==> config.mk <==
export PLATFORM = ihp-sg13g2
export DESIGN_NAME = rect_engine
export DESIGN_NICKNAME = d
export VERILOG_FILES = /design/src/rtl/rect_engine.sv
export SDC_FILE = /design/constraint.sdc
export NUM_CORES = 1
export LEC_CHECK = 0
export ABC_AREA = 1
export BUFFER_PORTS_ARGS = -buffer_cell sg13g2_buf_4
export CAP_MARGIN = 20
export CORE_MARGIN = 22
export CORE_UTILIZATION = 62
export CTS_BUF_LIST = sg13g2_buf_16
export DETAILED_ROUTE_END_ITERATION = 12
export PLACE_DENSITY = 0.88
export SYNTH_ARGS = -nofsm -noshare
export SYNTH_HDL_FRONTEND = slang
export SYNTH_SLANG_ARGS = --single-unit
==> constraint.sdc <==
create_clock -name clk -period 5.4 [get_ports clk]
set_clock_uncertainty 0.2 [all_clocks]
set_input_delay 0.81 -clock clk [delete_from_list [all_inputs] [get_ports clk]]
set_output_delay 0.81 -clock clk [all_outputs]
set_load 0.005 [all_outputs]
==> src/rtl/rect_engine.sv <==
// Rectangle fill / invert / copy engine on framebuffer port B.
// Accepts one command from the register block, then walks the clipped rectangle one pixel at a time.
module rect_engine #(
    parameter int WIDTH  = 320,
    parameter int HEIGHT = 200,
    parameter int XW     = 9,
    parameter int YW     = 8
) (
    input  logic          clk,
    input  logic          rst,
    input  logic          cmd_valid,
    output logic          cmd_ready,
    input  logic [1:0]    cmd_op,
    input  logic [XW-1:0] x0,
    input  logic [XW-1:0] x1,
    input  logic [YW-1:0] y0,
    input  logic [YW-1:0] y1,
    input  logic [XW-1:0] sx,
    input  logic [YW-1:0] sy,
    input  logic          colour,
    output logic          busy,
    output logic          done,
    output logic [XW-1:0] x_b,
    output logic [YW-1:0] y_b,
    output logic          read_b,
    output logic          write_b,
    output logic          in_b,
    input  logic          out_b,
    input  logic          rdy_b,
    output logic [2:0]    state_dbg
);

    // Command handshake: a command transfers on the rising edge where cmd_valid && cmd_ready;
    // cmd_ready is high only in IDLE and the fields are latched on that same edge.

    typedef enum logic [2:0] {
        S_IDLE    = 3'd0,
        S_SETUP   = 3'd1,
        S_RD_REQ  = 3'd2,
        S_RD_WAIT = 3'd3,
        S_WR_REQ  = 3'd4,
        S_WR_WAIT = 3'd5,
        S_NEXT    = 3'd6,
        S_DONE    = 3'd7
    } state_t;

    localparam logic [1:0]    OP_FILL = 2'd0;
    localparam logic [1:0]    OP_INV  = 2'd1;
    localparam logic [1:0]    OP_COPY = 2'd2;
    localparam logic [1:0]    OP_NONE = 2'd3;
    localparam logic [XW:0]   X_LIM   = (XW+1)'(WIDTH);
    localparam logic [YW:0]   Y_LIM   = (YW+1)'(HEIGHT);
    localparam logic [XW-1:0] X_LAST  = XW'(WIDTH - 1);
    localparam logic [YW-1:0] Y_LAST  = YW'(HEIGHT - 1);

    state_t        state;
    logic [1:0]    op_q;
    logic [XW-1:0] x0_q, x1_q, sx_q, cur_x;
    logic [YW-1:0] y0_q, y1_q, sy_q, cur_y;
    logic          colour_q;

    logic [XW-1:0] raw_xmax, xmin, xmax;
    logic [YW-1:0] raw_ymax, ymin, ymax;
    logic          empty, backward;

    // Normalised, clipped rectangle derived from the latched fields; stable for the whole command.
    always_comb begin
        xmin     = (x0_q < x1_q) ? x0_q : x1_q;
        raw_xmax = (x0_q < x1_q) ? x1_q : x0_q;
        ymin     = (y0_q < y1_q) ? y0_q : y1_q;
        raw_ymax = (y0_q < y1_q) ? y1_q : y0_q;
        xmax     = ({1'b0, raw_xmax} >= X_LIM) ? X_LAST : raw_xmax;
        ymax     = ({1'b0, raw_ymax} >= Y_LIM) ? Y_LAST : raw_ymax;
        empty    = ({1'b0, xmin} >= X_LIM) || ({1'b0, ymin} >= Y_LIM);
        backward = (op_q == OP_COPY) && !((sy_q > ymin) || ((sy_q == ymin) && (sx_q >= xmin)));
    end

    logic [XW-1:0] step_x, launch_x, launch_xb;
    logic [YW-1:0] step_y, launch_y, launch_yb;
    logic [XW:0]   src_x;
    logic [YW:0]   src_y;
    logic          last, src_oob, launch_in;
    state_t        launch_st;

    // Pixel iterator and the first access for the pixel about to be started.
    always_comb begin
        step_x = cur_x;
        step_y = cur_y;
        last   = 1'b0;
        if (!backward) begin
            if (cur_x == xmax) begin
                step_x = xmin;
                step_y = cur_y + 1'b1;
                last   = (cur_y == ymax);
            end else begin
                step_x = cur_x + 1'b1;
            end
        end else begin
            if (cur_x == xmin) begin
                step_x = xmax;
                step_y = cur_y - 1'b1;
                last   = (cur_y == ymin);
            end else begin
                step_x = cur_x - 1'b1;
            end
        end

        if (state == S_SETUP) begin
            launch_x = backward ? xmax : xmin;
            launch_y = backward ? ymax : ymin;
        end else begin
            launch_x = step_x;
            launch_y = step_y;
        end

        // One extra bit so a source run past the edge is seen as out of range rather than wrapping.
        src_x   = {1'b0, sx_q} + {1'b0, launch_x} - {1'b0, xmin};
        src_y   = {1'b0, sy_q} + {1'b0, launch_y} - {1'b0, ymin};
        src_oob = (src_x >= X_LIM) || (src_y >= Y_LIM);

        launch_st = S_DONE;
        launch_xb = launch_x;
        launch_yb = launch_y;
        launch_in = 1'b0;
        case (op_q)
            OP_FILL: begin
                launch_st = S_WR_REQ;
                launch_in = colour_q;
            end
            OP_INV: begin
                launch_st = S_RD_REQ;
            end
            OP_COPY: begin
                if (src_oob) begin
                    launch_st = S_WR_REQ;
                end else begin
                    launch_st = S_RD_REQ;
                    launch_xb = src_x[XW-1:0];
                    launch_yb = src_y[YW-1:0];
                end
            end
            default: launch_st = S_DONE;
        endcase
    end

    always_ff @(posedge clk) begin
        if (!rst) begin
            state    <= S_IDLE;
            op_q     <= '0;
            x0_q     <= '0;
            x1_q     <= '0;
            y0_q     <= '0;
            y1_q     <= '0;
            sx_q     <= '0;
            sy_q     <= '0;
            colour_q <= 1'b0;
            cur_x    <= '0;
            cur_y    <= '0;
            x_b      <= '0;
            y_b      <= '0;
            in_b     <= 1'b0;
        end else begin
            case (state)
                S_IDLE: begin
                    if (cmd_valid) begin
                        op_q     <= cmd_op;
                        x0_q     <= x0;
                        x1_q     <= x1;
                        y0_q     <= y0;
                        y1_q     <= y1;
                        sx_q     <= sx;
                        sy_q     <= sy;
                        colour_q <= colour;
                        state    <= S_SETUP;
                    end
                end
                S_SETUP, S_NEXT: begin
                    if (empty || (op_q == OP_NONE) || ((state == S_NEXT) && last)) begin
                        state <= S_DONE;
                    end else begin
                        cur_x <= launch_x;
                        cur_y <= launch_y;
                        x_b   <= launch_xb;
                        y_b   <= launch_yb;
                        in_b  <= launch_in;
                        state <= launch_st;
                    end
                end
                // A completion pulse coinciding with the request cycle is not for this request.
                S_RD_REQ: state <= S_RD_WAIT;
                S_RD_WAIT: begin
                    if (rdy_b) begin
                        x_b   <= cur_x;
                        y_b   <= cur_y;
                        in_b  <= (op_q == OP_INV) ? ~out_b : out_b;
                        state <= S_WR_REQ;
                    end
                end
                S_WR_REQ: state <= S_WR_WAIT;
                S_WR_WAIT: begin
                    if (rdy_b) begin
                        state <= S_NEXT;
                    end
                end
                S_DONE:  state <= S_IDLE;
                default: state <= S_IDLE;
            endcase
        end
    end

    // Pure decodes of the state flop, so they change only on clock edges.
    assign cmd_ready = (state == S_IDLE);
    assign busy      = (state != S_IDLE) && (state != S_DONE);
    assign done      = (state == S_DONE);
    assign read_b    = (state == S_RD_REQ);
    assign write_b   = (state == S_WR_REQ);
    assign state_dbg = state;

endmodule

---- Word-level counts from Yosys, hierarchy flattened ----
Index checks and enable logic that the tools add are counted.
storage, ports and cells
  bits in registers ....................... 92
operators by class
  bitwise logic cells ..................... 2
  equal/unequal tests ..................... 20
  magnitude comparators ................... 10
  multiplexer cells ....................... 41
  reduce and logical (&&, ||, !) cells .... 19
  add/sub/neg operators ................... 8
operator list
  operator             number
  $mux 9               12
  $mux 8               12
  $eq 8x8->1           3
  $pmux 3 s7           1
  $eq 9x9->1           2
  $ge 9x9->1 const B   2
  $pmux 9 s2           1
  $ge 8x8->1 const B   2
  $pmux 8 s2           1
  $mux 3               5
  $eq 3x3->1 const B   4
  $add 9x9->10         1
  $ge 10x9->1 const B  1
  $sub 10x9->10        1
  $add 8x8->9          1
  $add 9x1->9 const B  1
  $ge 9x8->1 const B   1
  $ge 9x9->1           1
  $lt 9x9->1           1
  $pmux 3 s3           1
  $sub 9x1->9 const B  1
  $sub 9x8->9          1
  $add 8x1->8 const B  1
  $gt 8x8->1           1
  other kinds (21)     42

---- Logic depth before layout (Yosys ltp) ----
Gate-level depths: netlist of the first run.
  depth in word-level cells ............... 17
  mapped depth ............................ 58
  mapped depth without buffers ............ 53

---- Least setup slack after synthesis of the first run ----
No wires, ideal clock.
  path kind ............................... register to register
  start point ............................. reg x0_q[2]
  end point ............................... reg y_b[5]
  setup time .............................. 0.121 ns
  setup slack ............................. 1.532 ns
  stages on the path, launching flop included .. 54
  arrival time ............................ 3.547 ns
  cells stage by stage .................... dfrbpq_1 inv_4 nor2_1 nor2_1 nand2_2 nand2_2 nand2_1 nand2_2 nand2_2 nand2_2 nand2_1 nand2_2 nand2_2 nand2_2 buf_8 nand2_2 nand2_1 nand2_1 (+18 left out) nand2_2 nand2_2 nand2_2 nand2_1 nand2_2 nand2_2 nand2_1 nand2_1 xnor2_1 nand2_1 nor2_2 buf_8 nand2_2 buf_8 nand2_2 nand3_1 nand2_2 a21oi_2
on the way
  cells in the longest elaborated chain, start to end .. 17
  elaborated cells on any way between the ends .. 43
RTL lines
  item                                                   RTL line  source
  from (decl)                                            58        logic [XW-1:0] x0_q, x1_q, sx_q, cur_x;
  from (signal assigned)                                 150       x0_q <= '0;
  from (signal assigned)                                 167       x0_q <= x0;
  branches (longest 17 deep; another with $add 9x9->10)  n/a
  to (signal assigned)                                   184       y_b <= launch_yb;
  to (signal assigned)                                   194       y_b <= cur_y;
  to (decl)                                              24        output logic [YW-1:0] y_b,
Several ways; the timed one is not identified. The select of a mux whose other input is x is not followed.
A chain may end at the register's enable or synchronous reset.

---- Final worst setup path of the first run ----
  start point ............................. reg y0_q[1]
  end point ............................... reg x_b[7]
on the way
  cells in the longest elaborated chain, start to end .. 17
  elaborated cells on any way between the ends .. 40
RTL lines
  item                                                   RTL line  source
  from (decl)                                            59        logic [YW-1:0] y0_q, y1_q, sy_q, cur_y;
  from (signal assigned)                                 169       y0_q <= y0;
  branches (longest 17 deep; another with $add 9x9->10)  n/a
  to (signal assigned)                                   183       x_b <= launch_xb;
  to (signal assigned)                                   193       x_b <= cur_x;
  to (decl)                                              23        output logic [XW-1:0] x_b,
Several ways; the timed one is not identified. The select of a mux whose other input is x is not followed.

==> results of run 1 <==
[through the flow]
step / hold WS [ps] / utilization / setup slack, ps / instance area, um^2 / cells
after floorplan: 65.3 / - / 1530 / 15500 / 1299
after global placement: 97.0 / 0.697 / 767 / 16300 / 1389
after detailed placement: 104 / 0.697 / 590 / 16300 / 1389
after CTS: 112 / 0.731 / 559 / 17100 / 1410
after global routing: 128 / 0.731 / 41.4 / 17100 / 1410
final: 109 / 0.731 / 457 / 17100 / 1410
[registers in the layout, indices dropped and copies added (netlist names)]
register and cells:
cur_x 9, sx_q 9, x0_q 9, x1_q 9, x_b 9, cur_y 8, sy_q 8, y0_q 8
y1_q 8, y_b 8, state_dbg 3, op_q 2, colour_q 1, in_b 1
[layout make-up]
| type | instances | area, um^2 |
|---|---|---|
| fill | 1154 | 6290 |
| tie | 92 | 668 |
| multi-input combinational | 916 | 8580 |
| clock buffer | 17 | 771 |
| inverter | 133 | 786 |
| timing repair buffer | 156 | 1750 |
| sequential | 92 | 4510 |
| clock inverter | 4 | 21.8 |
[path summary, 6_finish.rpt]
kind | cells past startpoint | endpoint | slack (ps)
worst max-delay path | 48 | x_b[7] | 460
worst min-delay path | 2 | x_b[1] | 110
worst max register to register | 48 | x_b[7] | 460
worst min register to register | 2 | x_b[1] | 110
[cells in the final DEF, fill, tap and decap left out, types with 2 or more instances in the layout]
cell type / instances
a21o_1: 9
a21oi_1: 133
a21oi_2: 19
a22oi_1: 13
buf_1: 70
buf_16: 17
buf_2: 2
buf_4: 84
dfrbpq_1: 92
inv_1: 115
inv_2: 16
inv_4: 6
nand2_1: 219
nand2_2: 73
nand2b_1: 10
nand2b_2: 5
nand3_1: 79
nand3b_1: 2
nand4_1: 7
nor2_1: 81
nor2_2: 9
nor2b_1: 7
nor3_1: 14
nor4_1: 4
o21ai_1: 149
tiehi: 92
xnor2_1: 54
xor2_1: 25
[worst max-delay path, delay by kind of cell (launching register included)]
| kind | cells | cell delay, ps |
|---|---|---|
| compound gates | 11 | 1040 |
| xor+xnor | 1 | 160 |
| buf+inv | 8 | 1120 |
| flops | 1 | 220 |
| simple gates | 28 | 2080 |
[layer usage]
metal | wire length [um] | global-route usage | up-vias
Metal1 | - | - | 4311
Metal2 | 14600 | 0.255 | 3652
Metal3 | 15000 | 0.185 | 309
Metal4 | 1870 | 0.00656 | 7
Metal5 | 45 | 0 | -
[logic make-up (layout without fill, tap and decap cells)]
family | after synthesis | in the layout
AND/OR/NAND/NOR | 513 | 513
XOR/XNOR | 79 | 79
other | 1 | 92
multiplexers | 1 | 1
flip-flops | 92 | 92
buffers and inverters | 199 | 310
AO/OA/AOI/OAI | 323 | 323
[timing repair]
item,4_1_cts,5_1_grt
setup buffers,0,0
setup endpoints to repair,0,1
gates resized for setup,0,1
==> impl_metrics.env, run 1 <==
export IMPL_outcome="complete, but fails checks"
export IMPL_violations="max-fanout violations"
export IMPL_start_util=0.637
export IMPL_yosysTopAreaCell="dfrbpq_1"
export IMPL_synthTopCellsByCount="219 x nand2_1, 149 x o21ai_1, 133 x a21oi_1"
export IMPL_synthCells=1208
export IMPL_gp_congestion=0.542
export IMPL_coreArea_um2=23400
export IMPL_yosysWarningCount=1
export IMPL_wirelength_um=31500
export IMPL_hpwl_um=26300
export IMPL_cts_tree="built"
export IMPL_worstPathMaxFanout=8
export IMPL_avgRoutedWirePerCell_um=22.4
export IMPL_setup_worst_path_start="y0_q[1]"
export IMPL_ant_nets=0
export IMPL_arrival_ps=4840
export IMPL_numCtsBuffers=17
export IMPL_yosys_area_share_xor_xnor=0.0771
export IMPL_clk_latency_ps=220
export IMPL_synth_comb_area_leader="simple AND/OR/NAND/NOR gates"
export IMPL_die_area_um2=39600
export IMPL_grt_max_degree=17
export IMPL_cts_path_max_buffers=2
export IMPL_drv_fanout=1
export IMPL_start_kind="register"
export IMPL_synth_compound_area_frac=0.208
export IMPL_drive_gt1_frac=0.166
export IMPL_yosys_cell_types_count=33
export IMPL_synthMuxAreaShare=0.00134
export IMPL_synth_area_per_cell_um2=12.3
export IMPL_period_share=0.915
export IMPL_die_x_um=199
export IMPL_slowest_delay_ps=220
export IMPL_synthTopCellsByArea="dfrbpq_1 30%, nand2_1 11%, o21ai_1 9.1%, a21oi_1 8.1%, nand2_2 5.3%"
export IMPL_critPathKind="register to register"
export IMPL_syn_area_um2=14900
export IMPL_clk_pin_slew_ps=20
export IMPL_slew_limit_headroom=0.844
export IMPL_hold_viol=0
export IMPL_seq_area_frac_synth=0.303
export IMPL_setup_viol=0
export IMPL_cap_violations=0
export IMPL_areaGrowthSynthToFinish_pct=14.8
export IMPL_io_buffers=84
export IMPL_synth_main_ff_cell="dfrbpq_1"
export IMPL_avgViaCountPerCell=5.87
export IMPL_taps=0
export IMPL_min_delay_start="x_b[1]"
export IMPL_num_vias=8279
export IMPL_drtPass1Iterations=5
export IMPL_ctsHoldBuffers=0
export IMPL_report_final_slew_viol_count=0
export IMPL_io_pins=85
export IMPL_htree_levels=4
export IMPL_grt_usage=0.109
export IMPL_worst_slew_pin_slew_ps=391
export IMPL_first_iter_violations=486
export IMPL_crit_top_cell="nand2_2"
export IMPL_netlist_area_leader_share=0.303
export IMPL_clockRootBuffer="buf_16"
export IMPL_fin_crit_ps=4940
export IMPL_clock_sinks=92
export IMPL_nets=1467
export IMPL_critPathCaptureType="register"
export IMPL_globalRoute_totalOverflow=0
export IMPL_synth_seq_cells=92
export IMPL_drc=0
export IMPL_min_path_type="register to register"
export IMPL_yosysMostFrequentCell="nand2_1"
export IMPL_yosys_area_share_simple=0.291
export IMPL_tns_ps=0
export IMPL_grt_pass1_wl_um=50800
export IMPL_r2r_start="y0_q[1]"
export IMPL_rows=40
export IMPL_rsz0062_at_grt="false"
export IMPL_crit_path_top_delay_cell="dfrbpq_1"
export IMPL_diodes=0
export IMPL_grt_pass1_vias=8320
export IMPL_antenna_found_initial=0
export IMPL_cp_required_ps=5290
export IMPL_fmax_mhz=202
export IMPL_die_h_um=199
Power of run 1 is not shown: default switching activity piles up to over one toggle a cycle in this logic, so the estimate is an artifact.
==> inputs of run 2 (changes only) <==
--- a/config.mk
+++ b/config.mk
@@ -12,6 +12,7 @@
 export CORE_UTILIZATION = 62
 export CTS_BUF_LIST = sg13g2_buf_16
 export DETAILED_ROUTE_END_ITERATION = 12
+export GPL_TIMING_DRIVEN = 0
 export PLACE_DENSITY = 0.88
 export SYNTH_ARGS = -nofsm -noshare
 export SYNTH_HDL_FRONTEND = slang
==> impl_metrics.env, run 2 (synthesis results as in run 1) <==
export IMPL_worstPathMaxFanout=8
export IMPL_coreArea_um2=23400
export IMPL_clock_sinks=92
export IMPL_grt_pass1_vias=8381
export IMPL_crit_top_cell="nand2_2"
export IMPL_grt_max_degree=17
export IMPL_cap_violations=0
export IMPL_gp_congestion=0.541
export IMPL_cp_required_ps=5320
export IMPL_wirelength_um=36000
export IMPL_slowest_delay_ps=280
export IMPL_die_area_um2=39600
export IMPL_min_path_type="register to register"
export IMPL_start_util=0.637
export IMPL_setup_ws_ps=298
export IMPL_critPathCaptureType="register"
export IMPL_globalRoute_totalOverflow=0
export IMPL_n_fill_cell=1094
export IMPL_rsz0062_at_grt="false"
export IMPL_numCtsBuffers=17
export IMPL_avgViaCountPerCell=5.97
export IMPL_cts_tree="built"
export IMPL_areaGrowthSynthToFinish_pct=21.9
export IMPL_clk_pin_slew_ps=30
export IMPL_io_pins=85
export IMPL_taps=0
export IMPL_avgRoutedWirePerCell_um=24.4
export IMPL_drc=0
export IMPL_slew_limit_headroom=0.849
export IMPL_critPathKind="register to register"
export IMPL_finalHoldWorstSlack_ps=104
export IMPL_ant_nets=0
export IMPL_cts_path_max_buffers=2
export IMPL_dpl_worst_slack_ps=-371
export IMPL_report_final_slew_viol_count=0
export IMPL_start_kind="register"
export IMPL_fmax_mhz=196
export IMPL_dr_wl_metal3_um=16400
export IMPL_wl_metal2_um=16700
export IMPL_mostFrequentLayoutCells="219 x nand2_1, 149 x o21ai_1, 132 x a21oi_1"
export IMPL_die_h_um=199
export IMPL_rows=40
export IMPL_grt_usage=0.123
export IMPL_violations="max-fanout violations"
export IMPL_hpwl_um=29600
export IMPL_crit_path_top_delay_cell="o21ai_1"
export IMPL_drv_fanout=1
export IMPL_layout_commonest_cell="nand2_1"
export IMPL_grt_pass1_wl_um=55000
export IMPL_period_share=0.945
export IMPL_drtPass1Iterations=5
export IMPL_arrival_ps=5020
export IMPL_num_vias=8834
export IMPL_htree_levels=4
export IMPL_die_x_um=199
export IMPL_antenna_found_initial=0
export IMPL_outcome="complete, but fails checks"
export IMPL_wl_metal4_um=2930
export IMPL_clk_latency_ps=240
export IMPL_fin_crit_ps=5100
export IMPL_diodes=0
export IMPL_setup_viol=0
export IMPL_hold_viol=0
export IMPL_fin_util=0.776
export IMPL_io_buffers=83
export IMPL_worst_slew_pin_slew_ps=379
export IMPL_nets=1536
export IMPL_first_iter_violations=725
export IMPL_clockRootBuffer="buf_16"
export IMPL_drive_gt1_frac=0.193
## run 2: final timing paths
kind	depth (start not counted)	to	from	slack, ps
max	51	y_b[2]	x0_q[2]	300
min	2	sy_q[3]	sy_q[3]	100
max reg2reg	51	y_b[2]	x0_q[2]	300
min reg2reg	2	sy_q[3]	sy_q[3]	100
## run 2: cell type report
type                    count  area, um^2  area share
tie cells                  92         668      0.0368
clock buffers              17         771      0.0425
flip-flops and latches     92        4510       0.248
multi-input cells         916        8590       0.473
repair buffers            159        1800      0.0991
clock inverters             4        21.8     0.00120
plain buffers              66        1000      0.0551
inverters                 133         787      0.0434
## run 2: what timing repair did
action	4_1_cts	5_1_grt
cloned	0	0
hold buffers	0	0
setup endpoints to repair	19	19
gates resized for setup	5	13
pin swaps	4	14
setup buffers	6	17
## run 2: worst max-delay path: cells and delay by family (launching register included)
kind | cells | cell delay [ps]
compound gates | 5 | 640
xor+xnor | 4 | 680
buf+inv | 15 | 1490
flops | 1 | 200
simple gates | 27 | 1780
## run 2: metrics by stage
stage                     TNS [ps]  cells  instance area [um^2]
final                            0   1479                 18100
after global routing             0   1479                 18100
after CTS                        0   1462                 18000
after detailed placement     -3690   1435                 17100
after global placement           0   1382                 16700
after floorplan                  0   1299                 15500
## run 2: per-layer routing
| layer | up-vias | share of wire | track usage |
|---|---|---|---|
| Metal1 | 4457 | - | - |
| Metal2 | 3948 | 0.46 | 0.296 |
| Metal3 | 423 | 0.46 | 0.201 |
| Metal4 | 6 | 0.081 | 0.00441 |
| Metal5 | - | 0.0010 | 0 |
Power of run 2 is left out for the same reason.
==> inputs of run 3 (changes only) <==
--- a/config.mk
+++ b/config.mk
@@ -7,13 +7,15 @@
 export LEC_CHECK = 0
 export ABC_AREA = 1
 export BUFFER_PORTS_ARGS = -buffer_cell sg13g2_buf_4
-export CAP_MARGIN = 20
+export CAP_MARGIN = 10
 export CORE_MARGIN = 22
 export CORE_UTILIZATION = 62
 export CTS_BUF_LIST = sg13g2_buf_16
 export DETAILED_ROUTE_END_ITERATION = 12
 export GPL_TIMING_DRIVEN = 0
+export MAX_ROUTING_LAYER = Metal4
 export PLACE_DENSITY = 0.88
+export REMOVE_ABC_BUFFERS = 1
 export SYNTH_ARGS = -nofsm -noshare
 export SYNTH_HDL_FRONTEND = slang
 export SYNTH_SLANG_ARGS = --single-unit
==> impl_metrics.env, run 3 (synthesis results as in run 1) <==
export IMPL_first_iter_violations=536
export IMPL_clk_latency_ps=220
export IMPL_fin_util=0.739
export IMPL_num_vias=8296
export IMPL_drv_fanout=1
export IMPL_cap_violations=0
export IMPL_n_fill_cell=1106
export IMPL_report_final_slew_viol_count=0
export IMPL_crit_family="simple AND/OR/NAND/NOR gates"
export IMPL_die_x_um=199
export IMPL_drtPass1Iterations=5
export IMPL_io_buffers=84
export IMPL_avgRoutedWirePerCell_um=22.5
export IMPL_crit_buf_inv=13
export IMPL_coreArea_um2=23400
export IMPL_die_area_um2=39600
export IMPL_fin_crit_ps=5090
export IMPL_numCtsBuffers=17
export IMPL_die_h_um=199
export IMPL_clk_pin_slew_ps=20
export IMPL_crit_top_cell="nand2_2"
export IMPL_globalRoute_totalOverflow=0
export IMPL_setup_viol=0
export IMPL_grt_pass1_wl_um=50900
export IMPL_cts_path_max_buffers=2
export IMPL_rows=40
export IMPL_avgViaCountPerCell=5.81
export IMPL_fmax_mhz=197
export IMPL_grt_max_degree=17
export IMPL_cp_required_ps=5290
export IMPL_period_share=0.942
export IMPL_slowest_delay_ps=200
export IMPL_clock_sinks=92
export IMPL_hold_path_depth=2
export IMPL_antenna_found_initial=0
export IMPL_critPathKind="register to register"
export IMPL_min_path_type="register to register"
export IMPL_outcome="complete, but fails checks"
export IMPL_slew_limit_headroom=0.851
export IMPL_areaGrowthSynthToFinish_pct=16.0
export IMPL_gp_congestion=0.673
export IMPL_htree_levels=4
export IMPL_taps=0
export IMPL_violations="max-fanout violations"
export IMPL_worst_slew_pin_slew_ps=374
export IMPL_tns_ps=0
export IMPL_drive_gt1_frac=0.172
export IMPL_stdcell_count=1428
export IMPL_place_inst=1399
export IMPL_r2r_cells=58
export IMPL_ant_nets=0
export IMPL_finalHoldWorstSlack_ps=92.9
export IMPL_path_depth=58
export IMPL_worstPathMaxFanout=8
export IMPL_nets=1485
export IMPL_diodes=0
export IMPL_hold_viol=0
export IMPL_layout_commonest_cell="nand2_1"
export IMPL_mostFrequentLayoutCells="219 x nand2_1, 149 x o21ai_1, 133 x a21oi_1"
export IMPL_dr_wl_metal3_um=15300
export IMPL_clockRootBuffer="buf_16"
export IMPL_io_pins=85
export IMPL_critPathCaptureType="register"
export IMPL_cts_tree="built"
export IMPL_wirelength_um=32100
export IMPL_drc=0
export IMPL_grt_usage=0.153
export IMPL_start_kind="register"
export IMPL_start_util=0.637
export IMPL_arrival_ps=4970
export IMPL_hpwl_um=26000
export IMPL_crit_path_top_delay_cell="dfrbpq_1"
export IMPL_wl_metal4_um=1910
export IMPL_grt_pass1_vias=8225
export IMPL_wl_metal2_um=15000
==> run 3: timing repair <==
| item | in CTS | in global routing |
|---|---|---|
| resized for setup | 6 | 12 |
| setup buffers | 3 | 5 |
| setup endpoints to repair | 19 | 20 |
| hold buffers | 0 | 0 |
| pin swaps | 1 | 4 |
==> run 3: worst min-delay path, cell delays in order (launching register included) <==
cell and delay, ps:
dfrbpq_1 170, inv_1 30, a21oi_1 50
==> run 3: final timing paths <==
path	end	slack, ps	startpoint
max	x_b[4]	310	x0_q[2]
min	colour_q	90	colour_q
max reg2reg	x_b[4]	310	x0_q[2]
min reg2reg	colour_q	90	colour_q
==> run 3: layout make-up <==
class,instances,area [um^2],share of cell area
clock buffers,17,771,0.0447
clock inverters,4,21.8,0.00126
inverters,133,786,0.0455
multi-input cells,916,8590,0.498
flip-flops and latches,92,4510,0.261
tie cells,92,668,0.0387
repair buffers,174,1920,0.111
==> run 3: per-stage QoR <==
step	instance area [um^2]	setup WS, ps
after floorplan	14500	1150
after global placement	15800	-77.5
after detailed placement	16400	-258
after CTS	17200	25.0
after global routing	17300	-58.2
final	17300	313
==> run 3: routing by layer <==
layer	up-vias	part of all wire	GRT usage
Metal4	0	0.059	0.00599
Metal3	285	0.47	0.185
Metal2	3658	0.47	0.259
Metal5	-	0	-
Metal1	4353	-	-
Power of run 3 is left out for the same reason.
